File: src/rtl/svm_pkg.sv
// Shared constants and types for the HOG/SVM classifier datapath.
package svm_pkg;

  localparam int unsigned HOG_DESC_LEN   = 3780;
  localparam int unsigned SVM_ADDR_W     = 12;
  localparam int unsigned SVM_MAC_CYCLES = 10;

  typedef enum logic [1:0] {
    IDLE,
    RUN,
    DONE
  } seq_state_t;

endpackage

File: src/rtl/svm_hold_counter.sv
// Modulo-HOLD counter with enable and synchronous clear; terminal count marks
// the last enabled cycle of a hold period.
module svm_hold_counter #(
  parameter int unsigned HOLD = 10
) (
  input  logic iClk,
  input  logic iRst,
  input  logic iEn,
  input  logic iClr,
  output logic oTc
);

  localparam int unsigned CntW = (HOLD > 1) ? $clog2(HOLD) : 1;
  localparam logic [CntW-1:0] TcVal = CntW'(HOLD - 1);

  logic [CntW-1:0] cntQ, cntD;

  // Qualified by enable so a stalled cycle never reports terminal count.
  assign oTc = iEn && (cntQ == TcVal);

  always_comb begin
    cntD = cntQ;
    if (iClr) begin
      cntD = '0;
    end else if (iEn) begin
      cntD = oTc ? '0 : cntQ + 1'b1;
    end
  end

  always_ff @(posedge iClk or posedge iRst) begin
    if (iRst) begin
      cntQ <= '0;
    end else begin
      cntQ <= cntD;
    end
  end

endmodule

File: src/rtl/svm_weight_addr_seq.sv
// Weight-ROM address sequencer: sweeps DEPTH addresses from a latched base,
// holding each for HOLD cycles, repeated PASSES times per start.
module svm_weight_addr_seq
  import svm_pkg::*;
#(
  parameter int unsigned ADDR_W = SVM_ADDR_W,
  parameter int unsigned DEPTH  = HOG_DESC_LEN,
  parameter int unsigned HOLD   = SVM_MAC_CYCLES,
  parameter int unsigned PASSES = 1,
  localparam int unsigned PASS_W = (PASSES > 1) ? $clog2(PASSES) : 1
) (
  input  logic              iClk,
  input  logic              iRst,
  input  logic              iStart,
  input  logic              iStall,
  input  logic [ADDR_W-1:0] iBase,
  output logic [ADDR_W-1:0] oADDR,
  output logic              oVALID,
  output logic              oSTROBE,
  output logic              oLAST,
  output logic [PASS_W-1:0] oPASS,
  output logic              oBUSY,
  output logic              oDONE
);

  localparam int unsigned IdxW = (DEPTH > 1) ? $clog2(DEPTH) : 1;
  localparam logic [IdxW-1:0]   LastIdx  = IdxW'(DEPTH - 1);
  localparam logic [PASS_W-1:0] LastPass = PASS_W'(PASSES - 1);

  seq_state_t        stateQ, stateD;
  logic [ADDR_W-1:0] addrQ, addrD, baseQ, baseD;
  logic [IdxW-1:0]   idxQ, idxD;
  logic [PASS_W-1:0] passQ, passD;
  logic              holdEn, holdClr, holdTc;

  assign holdEn = (stateQ == RUN) && !iStall;

  svm_hold_counter #(
    .HOLD (HOLD)
  ) uHoldCnt (
    .iClk (iClk),
    .iRst (iRst),
    .iEn  (holdEn),
    .iClr (holdClr),
    .oTc  (holdTc)
  );

  always_comb begin
    stateD  = stateQ;
    addrD   = addrQ;
    baseD   = baseQ;
    idxD    = idxQ;
    passD   = passQ;
    holdClr = 1'b0;
    unique case (stateQ)
      IDLE: begin
        if (iStart) begin
          baseD   = iBase;
          addrD   = iBase;
          idxD    = '0;
          passD   = '0;
          holdClr = 1'b1;
          stateD  = RUN;
        end
      end
      RUN: begin
        if (holdTc) begin
          if (idxQ != LastIdx) begin
            idxD  = idxQ + 1'b1;
            addrD = addrQ + 1'b1;
          end else if (passQ != LastPass) begin
            passD = passQ + 1'b1;
            idxD  = '0;
            addrD = baseQ;
          end else begin
            // Address is left on the final entry through DONE and IDLE.
            stateD = DONE;
          end
        end
      end
      DONE: stateD = IDLE;
      default: stateD = IDLE;
    endcase
  end

  always_ff @(posedge iClk or posedge iRst) begin
    if (iRst) begin
      stateQ <= IDLE;
      addrQ  <= '0;
      baseQ  <= '0;
      idxQ   <= '0;
      passQ  <= '0;
    end else begin
      stateQ <= stateD;
      addrQ  <= addrD;
      baseQ  <= baseD;
      idxQ   <= idxD;
      passQ  <= passD;
    end
  end

  assign oADDR   = addrQ;
  assign oPASS   = passQ;
  assign oVALID  = (stateQ == RUN);
  assign oBUSY   = (stateQ != IDLE);
  assign oDONE   = (stateQ == DONE);
  assign oSTROBE = holdTc;
  assign oLAST   = holdTc && (idxQ == LastIdx);

endmodule

File: config.mk
export PLATFORM = asap7
export DESIGN_NAME = svm_weight_addr_seq
export DESIGN_NICKNAME = d
export VERILOG_FILES = /design/src/rtl/svm_pkg.sv /design/src/rtl/svm_hold_counter.sv /design/src/rtl/svm_weight_addr_seq.sv
export SDC_FILE = /design/constraint.sdc
export NUM_CORES = 1
export LEC_CHECK = 0
export ABC_AREA = 1
export BUFFER_PORTS_ARGS = -buffer_cell BUFx4_ASAP7_75t_R
export CELL_PAD_IN_SITES_DETAIL_PLACEMENT = 2
export CELL_PAD_IN_SITES_GLOBAL_PLACEMENT = 2
export CORE_MARGIN = 0.5
export CORE_UTILIZATION = 35
export CORNER = WC
export DETAILED_ROUTE_END_ITERATION = 8
export GPL_ROUTABILITY_DRIVEN = 0
export HOLD_SLACK_MARGIN = 6.0
export PLACE_DENSITY = 0.84
export SYNTH_ARGS = -nofsm -noshare
export SYNTH_HDL_FRONTEND = slang
export SYNTH_SLANG_ARGS = --single-unit
File: constraint.sdc
# times in ps, capacitances in fF
create_clock -name iClk -period 960 [get_ports iClk]
set_input_delay 192 -clock iClk [delete_from_list [all_inputs] [get_ports iClk]]
set_output_delay 192 -clock iClk [all_outputs]
set_load 0.5 [all_outputs]
==> impl_metrics.toml, run 1 <==
[outcome]
status = "finished clean"

[sta]
worst_pin_slew_ps = 238
relSlewSlack = 0.256
finalSetupViolCount = 0
min_period_ps = 687
clock_skew_ps = 8.67
hold_viol_final = 0
timing.fmax_mhz = 1460
fin_crit_sh = 0.716
rsz0062_at_grt = "no"
drv_slew = 0
fin_tns_setup_ps = 0
hold_slack_ps = 115

[floorplan]
die_area_um2 = 128
rows = 38
core_region_area_um2 = 105
die_w_um = 11.3
die_height_um = 11.3
top_level_ports = 34
start_util = 0.355

[worst_hold_path]
hp-class = "reg2reg"

[clock_network]
holdBufCountCts = 0
cts_buffer_depth = 2
cts_tree = "built"
post-cts-setup-buffers = 0
root_buffer = "BUFx2"
h-tree-depth = 2
clock_sinks = 34
cts_buffers = 5
clk_pin_slew_ps = 50
clk_latency_ps = 79
cts_resized = 0

[power_and_ir_drop]
vdd_ir_drop_max_uv = 1430
leakagePower_nw = 431
p_per_area_nw_per_um2 = 4430

[routing]
dr_total_vias = 2640
drc = 0
postRouteWirelength_um = 773
viasPerCell = 6.03
drtIter0Drc = 35
post_drt_wl_per_cell_um = 1.76
dr.pass1.iters = 3
ant_nets = 0

[run]
max_cap_viol_count = 0

[yosys]
synth_warnings = 1
avgSynthCellArea_um2 = 0.126
async_reset_ff_frac = 1.00
ys_ff_latch = 34
synth.area.top_cells = "DFFASRHQNx1, NAND2x1, OAI21x1"
synthCells = 297
synth_commonest_cells = "NAND2x1, NOR2x1, INVx1"
synth_top_cell_by_area = "DFFASRHQNx1"
post-synth-top-count-cell = "NAND2x1"
synth_top_cell_area_share = 0.345
synth.distinct_cells = 27
synth_flop_cell = "DFFASRHQNx1"
synth_area_um2 = 37.3
ys_seq_area_frac = 0.345

[layout]
layout-drive-gt1-share = 0.199
fin_area_um2 = 44.4
fin_nets = 377
final_cells = 438
n_antenna_cell = 0
area_growth_pct = 18.8

[setup_path]
critPathKind = "reg2out"
endpoint_kind = "primary output"
cp_data_required_time_ps = 768
crit_path_start_kind = "register"
cpPeakStageDelay_ps = 127
crit_chain = "NAND2x2 -> NOR2x1 -> NAND2x1 -> INVx1 -> AND2x2 -> BUFx4"
cp_data_arrival_time_ps = 495
slowest_stage = "DFFASRHQNx1"
path_max_fanout = 12

[global_route]
grt_max_degree = 35
grt_pass1_vias = 2677
grt_pass1_wl_mm = 1.29
overflow = 0
groute.usage.overall = 0.0794

[placement]
placedCellCount = 430
portBuffers = 32
dpl.hpwl_um = 606
placed_area_um2 = 43.5
[report_power, final]
part	total, W	switching [W]	internal, W
Combinational	0.000114	0.0000661	0.0000473
Clock	0.0000238	0.0000114	0.0000124
Sequential	0.0000587	0.0000124	0.0000463
Total	0.000196	0.0000900	0.000106
[cells by family after synthesis]
kind of cell,Yosys count,share of synthesized area
xor gates and xnor gates,9,0.0387
DFF,34,0.345
buffers and inverters,50,0.0727
and+or+nand+nor,133,0.336
AOI/OAI and AO/OA,69,0.205
other,2,0.00234
[metrics by stage]
stage | setup WS, ps | util | power, W
after detailed placement | 306 | 0.413 | 0.000175
final | 273 | 0.421 | 0.000196
after floorplan | 459 | - | 0.000154
after global placement | 318 | 0.413 | 0.000172
after global routing | 250 | 0.421 | 0.000206
after CTS | 272 | 0.421 | 0.000198
[per-layer routing]
layer | GRT usage | routed length, um | share of wire
M5 | 0.0163 | 13 | 0.017
M4 | 0.0170 | 37 | 0.048
M6 | 0 | 0 | 0
M2 | 0.178 | 314 | 0.41
M3 | 0.173 | 408 | 0.53
M7 | 0 | 0 | 0
[worst max-delay path, delay by kind of cell, from the launching register on]
kind,cells,cell delay [ps]
buffers and inverters,2,67
DFF,1,127
and+or+nand+nor,4,223
[final timing paths]
check                                                to  slack [ps]                         start  cells after the start
max                                               oLAST         273         stateQ[1]$_DFFE_PP0P_                      6
min in group asynchronous          oADDR[2]$_DFFE_PP0P_         179                          iRst                      2
max in group asynchronous           idxQ[5]$_DFFE_PP0P_         726                          iRst                      2
min reg2reg                uHoldCnt.cntQ[3]$_DFFE_PP0P_         115  uHoldCnt.cntQ[3]$_DFFE_PP0P_                      2
max reg2reg                        oADDR[5]$_DFFE_PP0P_         310         stateQ[1]$_DFFE_PP0P_                      8
min                        uHoldCnt.cntQ[3]$_DFFE_PP0P_         115  uHoldCnt.cntQ[3]$_DFFE_PP0P_                      2
[final cells by class]
type	count	area, um2
Tie cell	35	1.53
Multi-Input combinational cell	211	21.6
Tap cell	76	2.22
Clock buffer	8	0.889
Sequential cell	34	12.9
Fill cell	701	60.9
Timing Repair Buffer	33	3.34
Inverter	41	1.85
[placed cells by master (no fill, tap or decap), types with 4 or more instances in the layout]
| cell | count |
|---|---|
| NAND2x1 | 51 |
| NOR2x1 | 39 |
| INVx1 | 37 |
| OAI21x1 | 34 |
| DFFASRHQNx1 | 34 |
| TIEHIx1 | 34 |
| BUFx4 | 32 |
| AND3x1 | 17 |
| AOI21x1 | 17 |
| AO21x1 | 12 |
| AND2x2 | 9 |
| XOR2x2 | 8 |
| NAND3x1 | 7 |
| BUFx2 | 6 |
| INVx2 | 4 |
| OA21x2 | 4 |
[sequential cells by signal, summed over array words and instances, names as in the netlist]
name	flops
baseQ	4
idxQ	12
oADDR	12
stateQ	2
uHoldCnt.cntQ	4
(Power assumes the default switching activity.)
==> run 2: changes to the inputs <==
- CORE_UTILIZATION: 35 -> 34
- PLACE_DENSITY: 0.84 -> 0.85
- clock period: 960 -> 590 ps (I/O delays scaled with it)
==> impl_metrics.toml, run 2 (synthesis gave the netlist of run 1 again) <==
[sta]
drv_slew = 0
hold_viol_final = 0
relSlewSlack = 0.257
finalSetupViolCount = 0
min_period_ps = 562
fin_tns_setup_ps = 0
clock_skew_ps = 7.77
rsz0062_at_grt = "no"
worst_pin_slew_ps = 238
timing.fmax_mhz = 1780
fin_crit_sh = 0.952

[setup_path]
rr_worst_depth = 8
cpPeakStageDelay_ps = 127
r2r_end = "oADDR[2]$_DFFE_PP0P_"
cp_data_required_time_ps = 472
path_max_fanout = 5
cp_data_arrival_time_ps = 444
crit_path_start_kind = "register"
critPathTopFamily = "simple AND/OR/NAND/NOR gates"
slowest_stage = "DFFASRHQNx1"
crit_chain = "NAND2x2 -> NOR2x1 -> NAND2x1 -> INVx1 -> AND2x2 -> BUFx4"
endpoint_kind = "primary output"
r2r_start = "stateQ[1]$_DFFE_PP0P_"
r2r_slack_ps = 110
critPathKind = "reg2out"
critPathBufInv = 2

[floorplan]
die_area_um2 = 132
top_level_ports = 34
core_region_area_um2 = 107
start_util = 0.349
rows = 38
die_height_um = 11.5
die_w_um = 11.5

[routing]
viasPerCell = 5.98
dr.pass1.iters = 3
post_drt_wl_per_cell_um = 1.74
wl_m2_um = 301
wl_m4_um = 37
drc = 0
dr_total_vias = 2637
ant_nets = 0
m3WireLength_um = 414
postRouteWirelength_um = 768
drtIter0Drc = 26

[clock_network]
cts_buffer_depth = 2
cts_buffers = 5
cts_resized = 0
clk_latency_ps = 78
h-tree-depth = 2
holdBufCountCts = 0
clock_sinks = 34
post-cts-setup-buffers = 0
clk_pin_slew_ps = 52
cts_tree = "built"
root_buffer = "BUFx2"

[power_and_ir_drop]
vdd_ir_drop_max_uv = 2600
leakagePower_nw = 438
p_per_area_nw_per_um2 = 7210
power_w = 0.000322

[worst_hold_path]
hp-class = "in2reg"
whs_endpoint = "baseQ[4]$_DFFE_PP0P_"
hold_path_depth = 2
min_from = "iBase[4]"

[layout]
final_cell_mix = "NAND2x1, NOR2x1, INVx1"
final_common_cell = "NAND2x1"
n_antenna_cell = 0
area_growth_pct = 19.6
fillers = 721
layout-drive-gt1-share = 0.205
post-route-util = 0.418
fin_nets = 380

[global_route]
grt_pass1_wl_mm = 1.32
grt_max_degree = 35
groute.usage.overall = 0.0770
grt_pass1_vias = 2702
overflow = 0

[run]
max_cap_viol_count = 0

[outcome]
status = "finished clean"

[placement]
portBuffers = 32
dpl.hpwl_um = 598
==> run 2: cell types whose count changed in the layout (fill, tap and decap cells not counted), sizes merged <==
| cell | change |
|---|---|
| BUF | +3 |
==> run 2: worst register-to-register path: cells and delay by family, from the launching register on <==
kind / cells / stage delay [ps]
and+or+nand+nor: 4 / 161
DFF: 1 / 127
AOI/OAI and AO/OA: 3 / 89
buffers and inverters: 1 / 74
==> run 2: final cells by class <==
| type | instances | area [um2] | area share |
|---|---|---|---|
| clock buffer | 8 | 0.889 | 0.0199 |
| inverter | 41 | 1.85 | 0.0415 |
| multi-input combinational | 211 | 21.6 | 0.485 |
| sequential | 34 | 12.9 | 0.289 |
| tap | 76 | 2.22 | 0.0496 |
| tie | 35 | 1.53 | 0.0343 |
| timing repair buffer | 36 | 3.63 | 0.0813 |
==> run 2: power breakdown <==
part / switching, W / internal, W / total, W
clock: 0.0000181 / 0.0000201 / 0.0000382
sequential: 0.0000199 / 0.0000753 / 0.0000953
combinational: 0.000109 / 0.0000791 / 0.000188
total: 0.000147 / 0.000175 / 0.000322
==> run 2: how the worst max path moves through the flow <==
stage,from,end,depth (start not counted)
floorplan,idxQ[0]$_DFFE_PP0P_,idxQ[10]$_DFFE_PP0P_,7
global placement,stateQ[1]$_DFFE_PP0P_,oADDR[1]$_DFFE_PP0P_,8
detailed placement,stateQ[1]$_DFFE_PP0P_,oADDR[2]$_DFFE_PP0P_,8
CTS,stateQ[1]$_DFFE_PP0P_,oLAST,6
global route,stateQ[1]$_DFFE_PP0P_,oLAST,6
finish,stateQ[1]$_DFFE_PP0P_,oLAST,6
==> run 2: metrics by stage <==
step | setup slack, ps | std cells | hold slack [ps] | area, um2
6_report | 28.5 | 441 | 77.8 | 44.6
5_1_grt | 3.08 | 441 | 71.2 | 44.6
4_1_cts | 23.9 | 441 | 75.3 | 44.6
3_5_place_dp | 116 | 433 | 117 | 43.8
3_3_place_gp | 121 | 433 | 114 | 43.8
2_1_floorplan | 149 | 330 | 110 | 38.8
==> run 2: routing by layer <==
layer / share of wire / vias up / global-route usage
M7: 0 / - / 0
M6: 0 / 0 / 0
M5: 0.020 / 0 / 0.0159
M4: 0.048 / 24 / 0.0190
M3: 0.54 / 86 / 0.167
M2: 0.39 / 1487 / 0.169
M1: - / 1040 / -
==> run 3: changes to the inputs <==
- BUFFER_PORTS_ARGS: -buffer_cell BUFx4_ASAP7_75t_R -> unset
- CORE_UTILIZATION: 34 -> 35
- DONT_BUFFER_PORTS: unset -> 1
- PLACE_DENSITY: 0.85 -> 0.82
==> impl_metrics.toml, run 3 (synthesis gave the netlist of run 1 again) <==
[floorplan]
top_level_ports = 34
die_area_um2 = 128
die_w_um = 11.3
start_util = 0.355
core_region_area_um2 = 105
rows = 38
die_height_um = 11.3

[clock_network]
cts_tree = "built"
clock_sinks = 34
holdBufCountCts = 0
cts_buffers = 5
root_buffer = "BUFx2"
cts_resized = 0
clk_latency_ps = 78
post-cts-setup-buffers = 0
cts_buffer_depth = 2
h-tree-depth = 2
clk_pin_slew_ps = 53

[run]
max_cap_viol_count = 0

[sta]
worst_pin_slew_ps = 243
relSlewSlack = 0.242
rsz0062_at_grt = "no"
fin_crit_sh = 0.886
worst_slack_ps = 67.3
drv_slew = 0
hold_viol_final = 0
timing.fmax_mhz = 1910
fin_tns_setup_ps = 0
finalSetupViolCount = 0
min_period_ps = 523
clock_skew_ps = 9.71

[setup_path]
cp_data_arrival_time_ps = 405
cpPeakStageDelay_ps = 126
r2r_slack_ps = 100
path_max_fanout = 5
crit_chain = "NAND2x2 -> NOR2x1 -> NAND2x1 -> INVx1 -> AND2x2"
rr_worst_depth = 7
critPathKind = "reg2out"
endpoint_kind = "primary output"
critPathTopFamily = "simple AND/OR/NAND/NOR gates"
critPathBufInv = 1
r2r_end = "oADDR[7]$_DFFE_PP0P_"
crit_path_start_kind = "register"
slowest_stage = "DFFASRHQNx1"
cp_data_required_time_ps = 472
r2r_start = "stateQ[1]$_DFFE_PP0P_"

[routing]
viasPerCell = 6.11
postRouteWirelength_um = 768
dr.pass1.iters = 2
ant_nets = 0
dr_total_vias = 2492
drc = 0
drtIter0Drc = 47
post_drt_wl_per_cell_um = 1.88

[global_route]
overflow = 0
grt_pass1_wl_mm = 1.26
grt_pass1_vias = 2625
grt_max_degree = 35
groute.usage.overall = 0.0798

[layout]
layout-drive-gt1-share = 0.127
final_common_cell = "NAND2x1"
final_cell_mix = "NAND2x1, NOR2x1, INVx1"
area_growth_pct = 10.4
fin_nets = 348
n_antenna_cell = 0

[outcome]
status = "finished clean"

[placement]
portBuffers = 0
dpl.hpwl_um = 602
place_ws_ps = 97.8

[worst_hold_path]
hp-class = "in2reg"
hold_path_depth = 1
whs_endpoint = "baseQ[1]$_DFFE_PP0P_"
min_from = "iBase[1]"

[power_and_ir_drop]
vdd_ir_drop_max_uv = 2180
leakagePower_nw = 372
p_per_area_nw_per_um2 = 7230
==> run 3: cell count changes in the layout (fill, tap and decap cells not counted), sizes merged <==
cell	delta
BUF	-33
==> run 3: how the worst max path moves through the flow <==
stage               slack, ps  cells after the start                   from              endpoint
detailed placement         98                      7  stateQ[1]$_DFFE_PP0P_  oADDR[7]$_DFFE_PP0P_
CTS                        60                      5  stateQ[1]$_DFFE_PP0P_                 oLAST
finish                     67                      5  stateQ[1]$_DFFE_PP0P_                 oLAST
floorplan                 149                      7    idxQ[0]$_DFFE_PP0P_  idxQ[10]$_DFFE_PP0P_
global route               40                      5  stateQ[1]$_DFFE_PP0P_                 oLAST
global placement          111                      7  stateQ[1]$_DFFE_PP0P_  oADDR[5]$_DFFE_PP0P_
==> run 3: layer usage <==
metal	vias to the layer above	track usage	wire length [um]
M7	-	0	0
M6	0	0	0
M5	0	0.0186	22
M4	24	0.0244	51
M3	75	0.178	403
M2	1418	0.165	290
M1	975	-	-
==> run 3: power by group <==
part	total, W	internal (W)	switching, W
Sequential	0.0000954	0.0000753	0.0000201
Clock	0.0000361	0.0000179	0.0000182
Combinational	0.000166	0.0000616	0.000104
==> run 3: worst reg2reg max path, delay by kind of cell, from the launching register on <==
family | cells | stage delay (ps)
AND/OR/NAND/NOR | 3 | 116
AO/OA/AOI/OAI | 2 | 84
buffers and inverters | 2 | 141
flip-flops | 1 | 126
==> run 3: through the flow <==
step	cells	power (W)	util	hold WS [ps]	cell area [um2]
2_1_floorplan	330	0.000250	-	110	38.8
3_3_place_gp	401	0.000262	0.384	115	40.4
3_5_place_dp	401	0.000265	0.384	116	40.4
4_1_cts	408	0.000301	0.391	33.4	41.2
5_1_grt	408	0.000314	0.391	27.6	41.2
6_report	408	0.000298	0.391	36.6	41.2
==> run 3: cell type report <==
cell class,instances,area (um2)
tie,35,1.53
multi-input combinational,211,21.6
fill,666,64.1
timing repair buffer,4,0.306
sequential,34,12.9
clock buffer,7,0.773
tap,76,2.22
inverter,41,1.85
